[src/rtl/exponent_subtractor_serial.sv]
`default_nettype none
// ============================================================================
// Module   : exponent_subtractor_serial
// Function : Bit-serial a - b exponent subtractor with sign, equality and
//            magnitude outputs for the float adder's alignment stage.
//            Optional magnitude clamp is enabled by defining EXP_SUB_CLAMP_EN.
// Revision : 1.0 - initial release
// ============================================================================
module exponent_subtractor_serial #(
  parameter int WIDTH     = 8,
  parameter int CLAMP_MAX = 26
) (
  input  logic             clk,
  input  logic             rst,
  input  logic [WIDTH-1:0] in_a,
  input  logic [WIDTH-1:0] in_b,
  input  logic             in_valid,
  output logic             in_ready,
  output logic [WIDTH-1:0] out_diff,
  output logic [WIDTH-1:0] out_abs,
  output logic             out_a_lt_b,
  output logic             out_eq,
  output logic             out_clamped,
  output logic             out_valid,
  input  logic             out_ready
);

  localparam int              c_CW   = (WIDTH > 1) ? $clog2(WIDTH) : 1;
  localparam logic [c_CW-1:0] c_LAST = c_CW'(WIDTH - 1);

  localparam logic [1:0] S_IDLE = 2'd0;
  localparam logic [1:0] S_RUN  = 2'd1;
  localparam logic [1:0] S_FIX  = 2'd2;
  localparam logic [1:0] S_DONE = 2'd3;

`ifdef EXP_SUB_CLAMP_EN
  localparam bit c_CLAMP_EN = 1'b1;
`else
  localparam bit c_CLAMP_EN = 1'b0;
`endif

  localparam logic [WIDTH-1:0] c_CLAMP_VAL = WIDTH'(CLAMP_MAX);

  logic [1:0]       r_state;
  logic [1:0]       w_state_nxt;
  logic [WIDTH-1:0] r_a;
  logic [WIDTH-1:0] r_b;
  logic [WIDTH-1:0] r_diff;
  logic             r_borrow;
  logic [c_CW-1:0]  r_cnt;

  logic             w_load;
  logic             w_shift;
  logic             w_fix;
  logic             w_d;
  logic             w_bout;
  logic [WIDTH-1:0] w_abs;
  logic             w_clamp_hit;

  // State register
  always_ff @(posedge clk or posedge rst) begin
    if (rst) begin
      r_state <= S_IDLE;
    end else begin
      r_state <= w_state_nxt;
    end
  end

  // Next-state logic
  always_comb begin
    w_state_nxt = r_state;
    case (r_state)
      S_IDLE: if (in_valid)          w_state_nxt = S_RUN;
      S_RUN:  if (r_cnt == c_LAST)   w_state_nxt = S_FIX;
      S_FIX:                         w_state_nxt = S_DONE;
      S_DONE: if (out_ready)         w_state_nxt = S_IDLE;
      default:                       w_state_nxt = S_IDLE;
    endcase
  end

  // State-decoded outputs and datapath strobes
  always_comb begin
    in_ready  = 1'b0;
    out_valid = 1'b0;
    w_load    = 1'b0;
    w_shift   = 1'b0;
    w_fix     = 1'b0;
    case (r_state)
      S_IDLE: begin
        in_ready = 1'b1;
        w_load   = in_valid;
      end
      S_RUN:   w_shift   = 1'b1;
      S_FIX:   w_fix     = 1'b1;
      S_DONE:  out_valid = 1'b1;
      default: in_ready  = 1'b0;
    endcase
  end

  // Full-subtractor cell on the operand LSBs
  assign w_d    = r_a[0] ^ r_b[0] ^ r_borrow;
  assign w_bout = (~r_a[0] & r_b[0]) | (~(r_a[0] ^ r_b[0]) & r_borrow);

  // Final borrow set means the raw difference is negative: negate for magnitude
  assign w_abs       = r_borrow ? (~r_diff + {{(WIDTH-1){1'b0}}, 1'b1}) : r_diff;
  assign w_clamp_hit = c_CLAMP_EN && (32'(w_abs) > $unsigned(CLAMP_MAX));

  // Serial datapath and result registers
  always_ff @(posedge clk or posedge rst) begin
    if (rst) begin
      r_a         <= '0;
      r_b         <= '0;
      r_diff      <= '0;
      r_borrow    <= 1'b0;
      r_cnt       <= '0;
      out_diff    <= '0;
      out_abs     <= '0;
      out_a_lt_b  <= 1'b0;
      out_eq      <= 1'b0;
      out_clamped <= 1'b0;
    end else begin
      if (w_load) begin
        r_a      <= in_a;
        r_b      <= in_b;
        r_diff   <= '0;
        r_borrow <= 1'b0;
        r_cnt    <= '0;
      end else if (w_shift) begin
        r_a      <= {1'b0, r_a[WIDTH-1:1]};
        r_b      <= {1'b0, r_b[WIDTH-1:1]};
        r_diff   <= {w_d, r_diff[WIDTH-1:1]};
        r_borrow <= w_bout;
        r_cnt    <= r_cnt + {{(c_CW-1){1'b0}}, 1'b1};
      end
      if (w_fix) begin
        out_diff    <= r_diff;
        out_abs     <= w_clamp_hit ? c_CLAMP_VAL : w_abs;
        out_a_lt_b  <= r_borrow;
        out_eq      <= (r_diff == '0);
        out_clamped <= w_clamp_hit;
      end
    end
  end

endmodule
`default_nettype wire
[config.mk]
export PLATFORM = ihp-sg13g2
export DESIGN_NAME = exponent_subtractor_serial
export DESIGN_NICKNAME = d
export VERILOG_FILES = /design/src/rtl/exponent_subtractor_serial.sv
export SDC_FILE = /design/constraint.sdc
export NUM_CORES = 1
export LEC_CHECK = 0
export BUFFER_PORTS_ARGS = -buffer_cell sg13g2_buf_1
export CAP_MARGIN = 25
export CORE_AREA = 35 35 129 132
export CTS_CLUSTER_DIAMETER = 120
export DETAILED_ROUTE_END_ITERATION = 6
export DIE_AREA = 0 0 164 167
export GPL_ROUTABILITY_DRIVEN = 0
export PLACE_DENSITY = 0.7
export SYNTH_ARGS = -nofsm -noshare
export SYNTH_HDL_FRONTEND = slang
export SYNTH_SLANG_ARGS = --single-unit
[constraint.sdc]
create_clock -name clk -period 1.25 [get_ports clk]
set_clock_uncertainty 0.2 [all_clocks]
set_input_delay 0.125 -clock clk [delete_from_list [all_inputs] [get_ports clk]]
set_output_delay 0.125 -clock clk [all_outputs]
set_load 0.005 [all_outputs]
==> results.json, run 1 <==
{
  "overflow": 0,
  "hp-class": "flip-flop to flip-flop",
  "rsz0062_at_grt": "true",
  "grt_use_metal4_pct": 0,
  "leakage_uw": 0.264,
  "ant_nets": 0,
  "coreArea_sq_um": 8490,
  "r2r-start": "r_state[0]$_DFFE_PP0P_",
  "ir_worst_vdd_mv": 11.0,
  "required_ps": 1170,
  "synth_nets": 229,
  "status": "finished, final reports clean",
  "cts_tree": "done",
  "dr.pass1.iters": 4,
  "wl_um": 7090,
  "avgSynthCellArea_sq_um": 18.6,
  "rr_endpoint": "r_b[0]$_DFFE_PP0P_",
  "numCtsBuffers": 9,
  "synth_cell_types": 29,
  "use_metal2_pct": 8.33,
  "reg2reg_depth": 5,
  "avgRoutedWirePerCell_um": 24.1,
  "cp-end-kind": "flip-flop",
  "clock_latency_ps": 240,
  "finalHoldViolCount": 0,
  "area_growth_pct": 22.5,
  "metal3_usage_pct": 6.31,
  "cts_buffer_depth": 2,
  "grt_pass1_wl_um": 10900,
  "yosysWarnings": 1,
  "nNetsFinal": 315,
  "final_max_slew_viol_count": 0,
  "numPortBuffers": 39,
  "taps": 0,
  "fmax_mhz": 838,
  "initial_utilization_pct": 45.8,
  "clk_pin_slew_ps": 50,
  "ys_ff_latch": 47,
  "endpoint": "r_b[0]$_DFFE_PP0P_",
  "insertedDiodeCount": 0,
  "ios": 41,
  "start_kind": "flip-flop",
  "ctsRootBufferMaster": "buf_4",
  "route.detailed.drc": 0,
  "fp.dieW_um": 164,
  "fill_cells": 450,
  "seq_area_sq_um": 2300,
  "die_area_sq_um": 27400,
  "grt_busiest_layer": "Metal2",
  "synth_area_sq_um": 3890,
  "syn_inst": 209,
  "fanout_violations": 0,
  "grt_pass1_vias": 1749,
  "period_share_pct": 95.4,
  "period_minus_slack_ps": 1190,
  "crit_arrival_ps": 1110,
  "dpl.hpwl_um": 5470,
  "cts_sinks": 47,
  "seq_area_frac_synth_pct": 59.3,
  "vias": 1674,
  "layout.cells.non_filler": 294,
  "post-place-cells": 263,
  "worstSetupPathType": "flip-flop to flip-flop",
  "place_area_sq_um": 4300,
  "grt_max_degree": 9,
  "worstSetupStartpoint": "r_state[0]$_DFFE_PP0P_",
  "drv_cap": 0,
  "setup_viol_count_final": 0,
  "r2r_setup_slack_ps": 60,
  "grt_usage_pct": 3.62,
  "viasPerCell": 5.69,
  "crit_fanout": 8,
  "drt_iter0_drc": 103,
  "htree_levels": 3,
  "powerDensity_nw_per_um2": 1040,
  "antenna_found_initial": 0,
  "slew_headroom_pct": 90.7,
  "rows": 24,
  "final_cell_area_sq_um": 4760,
  "drive_gt1_share_pct": 8.16,
  "die_h_um": 167,
  "multiInputGateArea_sq_um": 1370,
  "tightest_slew_ps": 232
}
-- final cells by class --
| class | count | share of cell area [%] |
|---|---|---|
| repair buffers | 90 | 19.3 |
| clock buffers | 9 | 2.74 |
| clock inverters | 1 | 0.114 |
| tie cells | 1 | 0.152 |
| multi-input cells | 141 | 28.7 |
| inverters | 5 | 0.610 |
| flip-flops and latches | 47 | 48.4 |
-- Yosys cell counts, drive strengths merged --
cell,instances,area (sq um)
nand2,60,435
dfrbpq,47,2300
o21ai,25,227
a22oi,16,174
buf,15,183
mux2,9,163
xor2,8,116
inv,5,27.2
nor2b,3,30.8
a21oi,2,18.1
and2,2,18.1
nand2b,2,18.1
nand3b,2,25.4
nor2,2,18.1
xnor2,2,29.0
a21o,1,12.7
and4,1,14.5
nand3,1,9.07
nor3,1,9.07
nor4,1,10.9
or2,1,9.07
or3,1,12.7
or4,1,14.5
tielo,1,7.26
-- cell usage in the layout (no fill, tap or decap) --
cell type	instances
or2_1	1
buf_1	60
nor2b_1	2
a22oi_1	16
nor2_2	1
nand3b_1	2
dlygate4sd3_1	19
and2_1	1
nand3_1	1
inv_2	1
xnor2_1	2
tielo	1
or3_1	1
and4_1	1
inv_1	5
nor3_1	1
nor4_1	1
o21ai_1	25
buf_2	6
dfrbpq_1	47
a21o_1	1
and2_2	1
nor2_1	1
mux2_1	9
xor2_1	8
nand2_1	60
nor2b_2	1
buf_8	5
a21oi_1	2
buf_4	9
or4_1	1
nand2b_1	2
-- stage by stage --
step / setup TNS (ps) / hold slack, ps / worst slack, ps / power [uW] / utilization, %
2_1_floorplan: 0 / 20.6 / 177 / 3930 / -
3_3_place_gp: 0 / 74.8 / 102 / 4370 / 50.6
3_5_place_dp: 0 / 74.7 / 88.2 / 4410 / 50.6
4_1_cts: 0 / 86.3 / 14.2 / 5020 / 55.9
5_1_grt: -91.5 / 94.0 / -20.6 / 5270 / 56.1
6_report: 0 / 82.9 / 57.1 / 4970 / 56.1
-- worst min path at each step --
stage	from	end	slack, ps	depth (start not counted)
2_1_floorplan	in_a[7]	r_a[7]$_DFFE_PP0P_	20	2
3_3_place_gp	out_abs[3]$_DFFE_PP0P_	out_abs[3]$_DFFE_PP0P_	70	2
3_5_place_dp	out_abs[3]$_DFFE_PP0P_	out_abs[3]$_DFFE_PP0P_	70	2
4_1_cts	out_abs[3]$_DFFE_PP0P_	out_abs[3]$_DFFE_PP0P_	90	2
5_1_grt	out_abs[2]$_DFFE_PP0P_	out_abs[2]$_DFFE_PP0P_	90	2
6_report	out_abs[3]$_DFFE_PP0P_	out_abs[3]$_DFFE_PP0P_	80	2
-- where the power goes --
group          internal [uW]  switching [uW]
clock                    267             318
sequential              2870             276
combinational            634             600
total                   3770            1190
-- worst max-delay path, stage by stage, from the launching register on --
cell and delay, ps:
dfrbpq_1 270, buf_1 110, nor2b_2 160, buf_1 200
a22oi_1 100, nand2_1 40
-- metal layers --
layer / vias to the layer above / wire [um]
Metal5: - / 0
Metal4: 0 / 118
Metal3: 20 / 3410
Metal2: 742 / 3550
Metal1: 912 / -
-- flip-flops by register name, indices dropped and copies added (netlist names) --
register    count
out_diff        8
r_a             8
r_b             8
r_diff          8
out_abs         7
r_cnt           3
r_state         2
out_a_lt_b      1
out_eq          1
r_borrow        1
-- cell families after synthesis --
family                 after synthesis  share of synthesized area (%)
AND/OR/NAND/NOR                     78                           16.1
flip-flops                          47                           59.3
AO/OA/AOI/OAI                       44                           11.1
buffers and inverters               20                           5.42
XOR/XNOR                            10                           3.74
multiplexers                         9                           4.20
other                                1                          0.187
-- repair_timing --
| action | CTS | global route |
|---|---|---|
| setup buffers | 0 | 2 |
| hold buffers | 19 | 0 |
| endpoints found under the hold margin | 20 | 0 |
| gates resized for setup | 0 | 1 |
| endpoints found under the setup margin | 0 | 17 |
Power figures use the tool's default switching activity.
==> run 2, diff against run 1 <==
Settings changed: PLACE_DENSITY 0.7 to 0.67, SETUP_SLACK_MARGIN set to 0.3.
Clock period 1.25 ns to 1.4 ns, I/O delays scaled along.
==> run 2 against run 1 <==
Effect of this change:
- hold slack lost 81 ps
- combinational power shrank 3%
- register-to-register slack improved by 240 ps
- clock power shrank 11%
- routed wire length increased by 4.5%
- non-clock buffer count rose by 12
- critical path depth unchanged
- first-iteration DRC count decreased by 51%
- final area grew 2.2%
==> results.json, run 2 (same netlist as run 1, synthesis figures left out) <==
{
  "ant_nets": 0,
  "clk_pin_slew_ps": 50,
  "start_kind": "flip-flop",
  "route.detailed.drc": 0,
  "layout.cells.non_filler": 306,
  "worstSetupPathType": "flip-flop to flip-flop",
  "leakage_uw": 0.260,
  "required_ps": 1310,
  "setup_tns_ps": 0,
  "coreArea_sq_um": 8490,
  "fanout_violations": 0,
  "rsz0062_at_grt": "true",
  "final_max_slew_viol_count": 0,
  "drive_gt1_share_pct": 11.4,
  "worst_slack_ps": 295,
  "cts_sinks": 47,
  "path_cells": "or4_1 -> buf_1 -> nor4_1 -> a21oi_1 -> inv_1",
  "viasPerCell": 5.64,
  "hp-class": "input pin to flip-flop",
  "overflow": 0,
  "grt_pass1_wl_um": 11000,
  "ctsHoldBuffers": 18,
  "cp-end-kind": "flip-flop",
  "grt_usage_pct": 3.59,
  "period_share_pct": 78.9,
  "area_growth_pct": 25.3,
  "finalHoldViolCount": 0,
  "cts_buffer_depth": 2,
  "dpl.hpwl_um": 5300,
  "cpPeakStageDelay_ps": 260,
  "numPortBuffers": 39,
  "grt_max_degree": 9,
  "initial_utilization_pct": 45.8,
  "wl_um": 7410,
  "avgRoutedWirePerCell_um": 24.2,
  "drt_iter0_drc": 50,
  "htree_levels": 3,
  "setup_viol_count_final": 0,
  "status": "finished, final reports clean",
  "tightest_slew_ps": 241,
  "wl_metal3_um": 3470,
  "ctsRootBufferMaster": "buf_4",
  "die_h_um": 167,
  "final_common_cell": "buf_1",
  "crit_slowest_cell": "or4_1",
  "antenna_found_initial": 0,
  "wl_metal2_um": 3860,
  "ir_worst_vdd_mv": 5.26,
  "post-place-cells": 260,
  "nNetsFinal": 327,
  "cts_tree": "done",
  "holdWs_ps": 2.08,
  "highest_layer": "Metal4",
  "die_area_sq_um": 27400,
  "grt_pass1_vias": 1707,
  "dr.pass1.iters": 4,
  "crit_fanout": 5,
  "ios": 41,
  "dp_slack_ps": 170,
  "fp.dieW_um": 164,
  "critPathTopFamily": "simple AND/OR/NAND/NOR gates",
  "rows": 24,
  "slew_headroom_pct": 90.4,
  "clock_latency_ps": 230,
  "crit_arrival_ps": 1020,
  "layout_common_cells": "buf_1 (70), nand2_1 (59), dfrbpq_1 (41), o21ai_1 (25), dlygate4sd3_1 (18)",
  "dr_wl_metal4_um": 84,
  "taps": 0,
  "insertedDiodeCount": 0,
  "drv_cap": 0,
  "fmax_mhz": 905,
  "powerDensity_nw_per_um2": 930,
  "vias": 1727,
  "worst-path-buf-inv": 2,
  "period_minus_slack_ps": 1100,
  "numCtsBuffers": 9
}
[run 2: worst register-to-register path, stage by stage, from the launching register on]
cell	delay, ps
dfrbpq_2	190
or4_1	260
buf_1	90
nor4_1	150
a21oi_1	60
inv_1	30
[run 2: per-layer routing]
layer   global-route usage (%)  vias up
Metal1                       -      937
Metal2                    8.28      766
Metal3                    6.25       24
Metal4                       0        0
Metal5                       0        -
[run 2: path summary, 6_finish.rpt]
kind	start	endpoint	slack (ps)	cells after the start
max in group asynchronous	rst	r_b[1]$_DFFE_PP0P_	720	3
hold / removal	in_valid	r_cnt[1]$_DFFE_PP0P_	2	3
setup / recovery	r_diff[2]$_DFFE_PP0P_	out_eq$_DFFE_PP0P_	300	5
hold reg to reg	out_abs[5]$_DFFE_PP0P_	out_abs[5]$_DFFE_PP0P_	80	2
setup reg to reg	r_diff[2]$_DFFE_PP0P_	out_eq$_DFFE_PP0P_	300	5
min in group asynchronous	rst	out_abs[4]$_DFFE_PP0P_	100	3
[run 2: timing repair]
item,CTS,global route
setup buffers,8,10
gates resized for setup,14,7
pin swaps,4,7
gates cloned,0,0
setup endpoints to repair,38,36
hold endpoints to repair,19,1
[run 2: layout make-up]
| type | count | area [sq um] |
|---|---|---|
| clock inverters | 1 | 5.44 |
| multi-input cells | 141 | 1380 |
| fillers | 443 | 3620 |
| inverters | 5 | 29.0 |
| repair buffers | 102 | 1010 |
| tie cells | 1 | 7.26 |
| clock buffers | 9 | 131 |
| flip-flops and latches | 47 | 2310 |
[run 2: report_power, final]
group	internal, uW	switching (uW)
logic	614	571
registers	2580	247
clock network	238	280
[run 2: stage by stage]
| stage | total power [uW] | util (%) | instance area (sq um) |
|---|---|---|---|
| after floorplan | 3510 | - | 3890 |
| after global placement | 3870 | 49.9 | 4240 |
| after detailed placement | 3900 | 49.9 | 4240 |
| after CTS | 4510 | 56.1 | 4770 |
| after global routing | 4780 | 57.3 | 4870 |
| final | 4530 | 57.3 | 4870 |
==> run 3, diff against run 2 <==
Settings changed: ABC_AREA set to 1.
Clock period 1.4 ns to 1.1 ns, I/O delays scaled along.
==> run 3 against run 2 <==
Effect of this change:
- the run now ends with hold timing unresolved
- critical path depth is 3 higher
- worst setup slack worse by 270 ps
- hold slack worse by 55 ps
- register-to-register slack worse by 270 ps
- largest power group unchanged
==> results.json, run 3 <==
{
  "status": "finished, violations left",
  "violations": "hold timing",
  "ir_worst_vdd_mv": 13.8,
  "finalHoldViolCount": 10,
  "htree_levels": 3,
  "slew_headroom_pct": 90.4,
  "synth_comb_area_leader": "compound AO/OA/AOI/OAI gates",
  "overflow": 0,
  "antenna_found_initial": 0,
  "synth_most_common_cell": "dfrbpq_1",
  "critPathTopFamily": "simple AND/OR/NAND/NOR gates",
  "period_share_pct": 97.9,
  "route.detailed.drc": 0,
  "synth.top_cells.by_count": "dfrbpq_1 (47), o21ai_1 (45), inv_1 (36)",
  "vias": 1957,
  "numCtsBuffers": 9,
  "wl_um": 8460,
  "synth.area.mux_share_pct": 0.473,
  "cpMostUsedCell": "nor2_2",
  "required_ps": 1010,
  "synth_nets": 247,
  "setup_tns_ps": 0,
  "cts_sinks": 47,
  "synthFlopType": "dfrbpq_1",
  "synth_top_area_share_pct": 60.0,
  "yosysWarnings": 1,
  "grt_pass1_vias": 2029,
  "worstSetupPathType": "flip-flop to flip-flop",
  "clock_latency_ps": 230,
  "dpl.hpwl_um": 6030,
  "numPortBuffers": 39,
  "fin_util_pct": 68.8,
  "fmax_mhz": 928,
  "dr.pass1.iters": 4,
  "leakage_uw": 0.221,
  "seq_area_frac_synth_pct": 60.0,
  "ios": 41,
  "synth_area_sq_um": 3840,
  "ant_nets": 0,
  "insertedDiodeCount": 0,
  "powerDensity_nw_per_um2": 1360,
  "crit_fanout": 2,
  "tightest_slew_ps": 240,
  "hp-class": "input pin to flip-flop",
  "ctsRootBufferMaster": "buf_4",
  "p_total_uw": 7940,
  "layout_common_cells": "buf_1 (72), o21ai_1 (45), dfrbpq_1 (35), inv_1 (33), buf_8 (26)",
  "synthTopCellsByArea": "dfrbpq_1 (60%), o21ai_1 (11%), nand2_1 (5.7%)",
  "fanout_violations": 0,
  "wl_metal3_um": 3830,
  "viasPerCell": 5.32,
  "start_kind": "flip-flop",
  "setup_viol_count_final": 0,
  "crit_arrival_ps": 990,
  "coreArea_sq_um": 8490,
  "die_h_um": 167,
  "drv_cap": 0,
  "yosysTopAreaCell": "dfrbpq_1",
  "grt_usage_pct": 4.10,
  "synth-simple-area-share_pct": 11.6,
  "fp.dieW_um": 164,
  "cpPeakStageDelay_ps": 190,
  "period_minus_slack_ps": 1080,
  "path_cells": "nor2_2 -> nand3_1 -> nor2b_2 -> buf_1 -> inv_2 -> nor2_2 -> nor3_1 -> nand2b_1",
  "die_area_sq_um": 27400,
  "clk_pin_slew_ps": 50,
  "synth-xor-area-share_pct": 1.51,
  "synth_compound_area_share_pct": 17.1,
  "area_growth_pct": 52.2,
  "final_max_slew_viol_count": 0,
  "cp-end-kind": "flip-flop",
  "syn_inst": 227,
  "initial_utilization_pct": 45.2,
  "cts_buffer_depth": 2,
  "holdWs_ps": -52.5,
  "grt_pass1_wl_um": 12800,
  "avgRoutedWirePerCell_um": 23.0,
  "taps": 0,
  "ctsHoldBuffers": 18,
  "rsz0062_at_grt": "true",
  "worst-path-buf-inv": 2,
  "nNetsFinal": 383,
  "multiInputGateArea_sq_um": 1260,
  "final_common_cell": "buf_1",
  "cts_tree": "done",
  "ys_ff_latch": 47,
  "drt_iter0_drc": 78,
  "grt_max_degree": 9,
  "fill_cells": 393,
  "dr_wl_metal4_um": 149,
  "avgSynthCellArea_sq_um": 16.9,
  "synth_cell_types": 25,
  "crit_slowest_cell": "dfrbpq_2",
  "seq_area_sq_um": 2320,
  "wl_metal2_um": 4480,
  "drive_gt1_share_pct": 29.6,
  "rows": 24
}
run 3: logic make-up after synthesis:
family                    after synthesis
other                                   1
and+or+nand+nor                        55
muxes                                   1
AOI/OAI and AO/OA                      68
buffers and inverters                  51
DFF                                    47
xor gates and xnor gates                4
run 3: metal layers:
metal	up-vias	share of wire (%)	global-route usage, %
Metal5	-	0	0
Metal4	0	1.8	0
Metal3	34	45	6.82
Metal2	868	53	9.85
Metal1	1055	-	-
run 3: what timing repair did:
action | in CTS | in global routing
endpoints found under the hold margin | 20 | 15
endpoints found under the setup margin | 67 | 67
gates resized for setup | 64 | 24
setup buffers | 35 | 10
cloned | 0 | 0
pin swaps | 9 | 12
run 3: where the power goes:
part | internal (uW) | switching [uW]
registers | 3350 | 322
logic | 2050 | 1480
clock network | 364 | 371
total | 5760 | 2170
run 3: final timing paths:
| kind | slack (ps) | depth (start not counted) | end | from |
|---|---|---|---|---|
| min in group asynchronous | 0 | 3 | r_borrow$_DFFE_PP0P_ | rst |
| max in group asynchronous | 340 | 3 | r_diff[6]$_DFFE_PP0P_ | rst |
| setup / recovery | 20 | 8 | out_abs[6]$_DFFE_PP0P_ | r_diff[1]$_DFFE_PP0P_ |
| hold reg to reg | 100 | 2 | r_cnt[1]$_DFFE_PP0P_ | r_cnt[1]$_DFFE_PP0P_ |
| hold / removal | -50 | 3 | r_state[0]$_DFFE_PP0P_ | in_valid |
| setup reg to reg | 20 | 8 | out_abs[6]$_DFFE_PP0P_ | r_diff[1]$_DFFE_PP0P_ |
run 3: layout make-up:
cell class	instances	area share [%]
Inverter	42	4.84
Timing Repair Buffer	134	30.7
Tie cell	1	0.124
Clock inverter	1	0.0932
Sequential cell	47	39.8
Multi-Input combinational cell	128	21.5
Clock buffer	15	2.98
run 3: through the flow:
stage | area, sq um | instances | worst slack (ps)
CTS | 5540 | 358 | 24.7
global placement | 4430 | 289 | 32.9
detailed placement | 4430 | 289 | 10.0
floorplan | 4020 | 227 | 112
finish | 5840 | 368 | 23.0
global route | 5840 | 368 | -46.9
run 3: worst register-to-register path, stage by stage (launching register included):
cell and delay [ps]:
dfrbpq_2 190, nor2_2 60, nand3_1 130, nor2b_2 70, buf_1 80, inv_2 30
nor2_2 60, nor3_1 40, nand2b_1 80
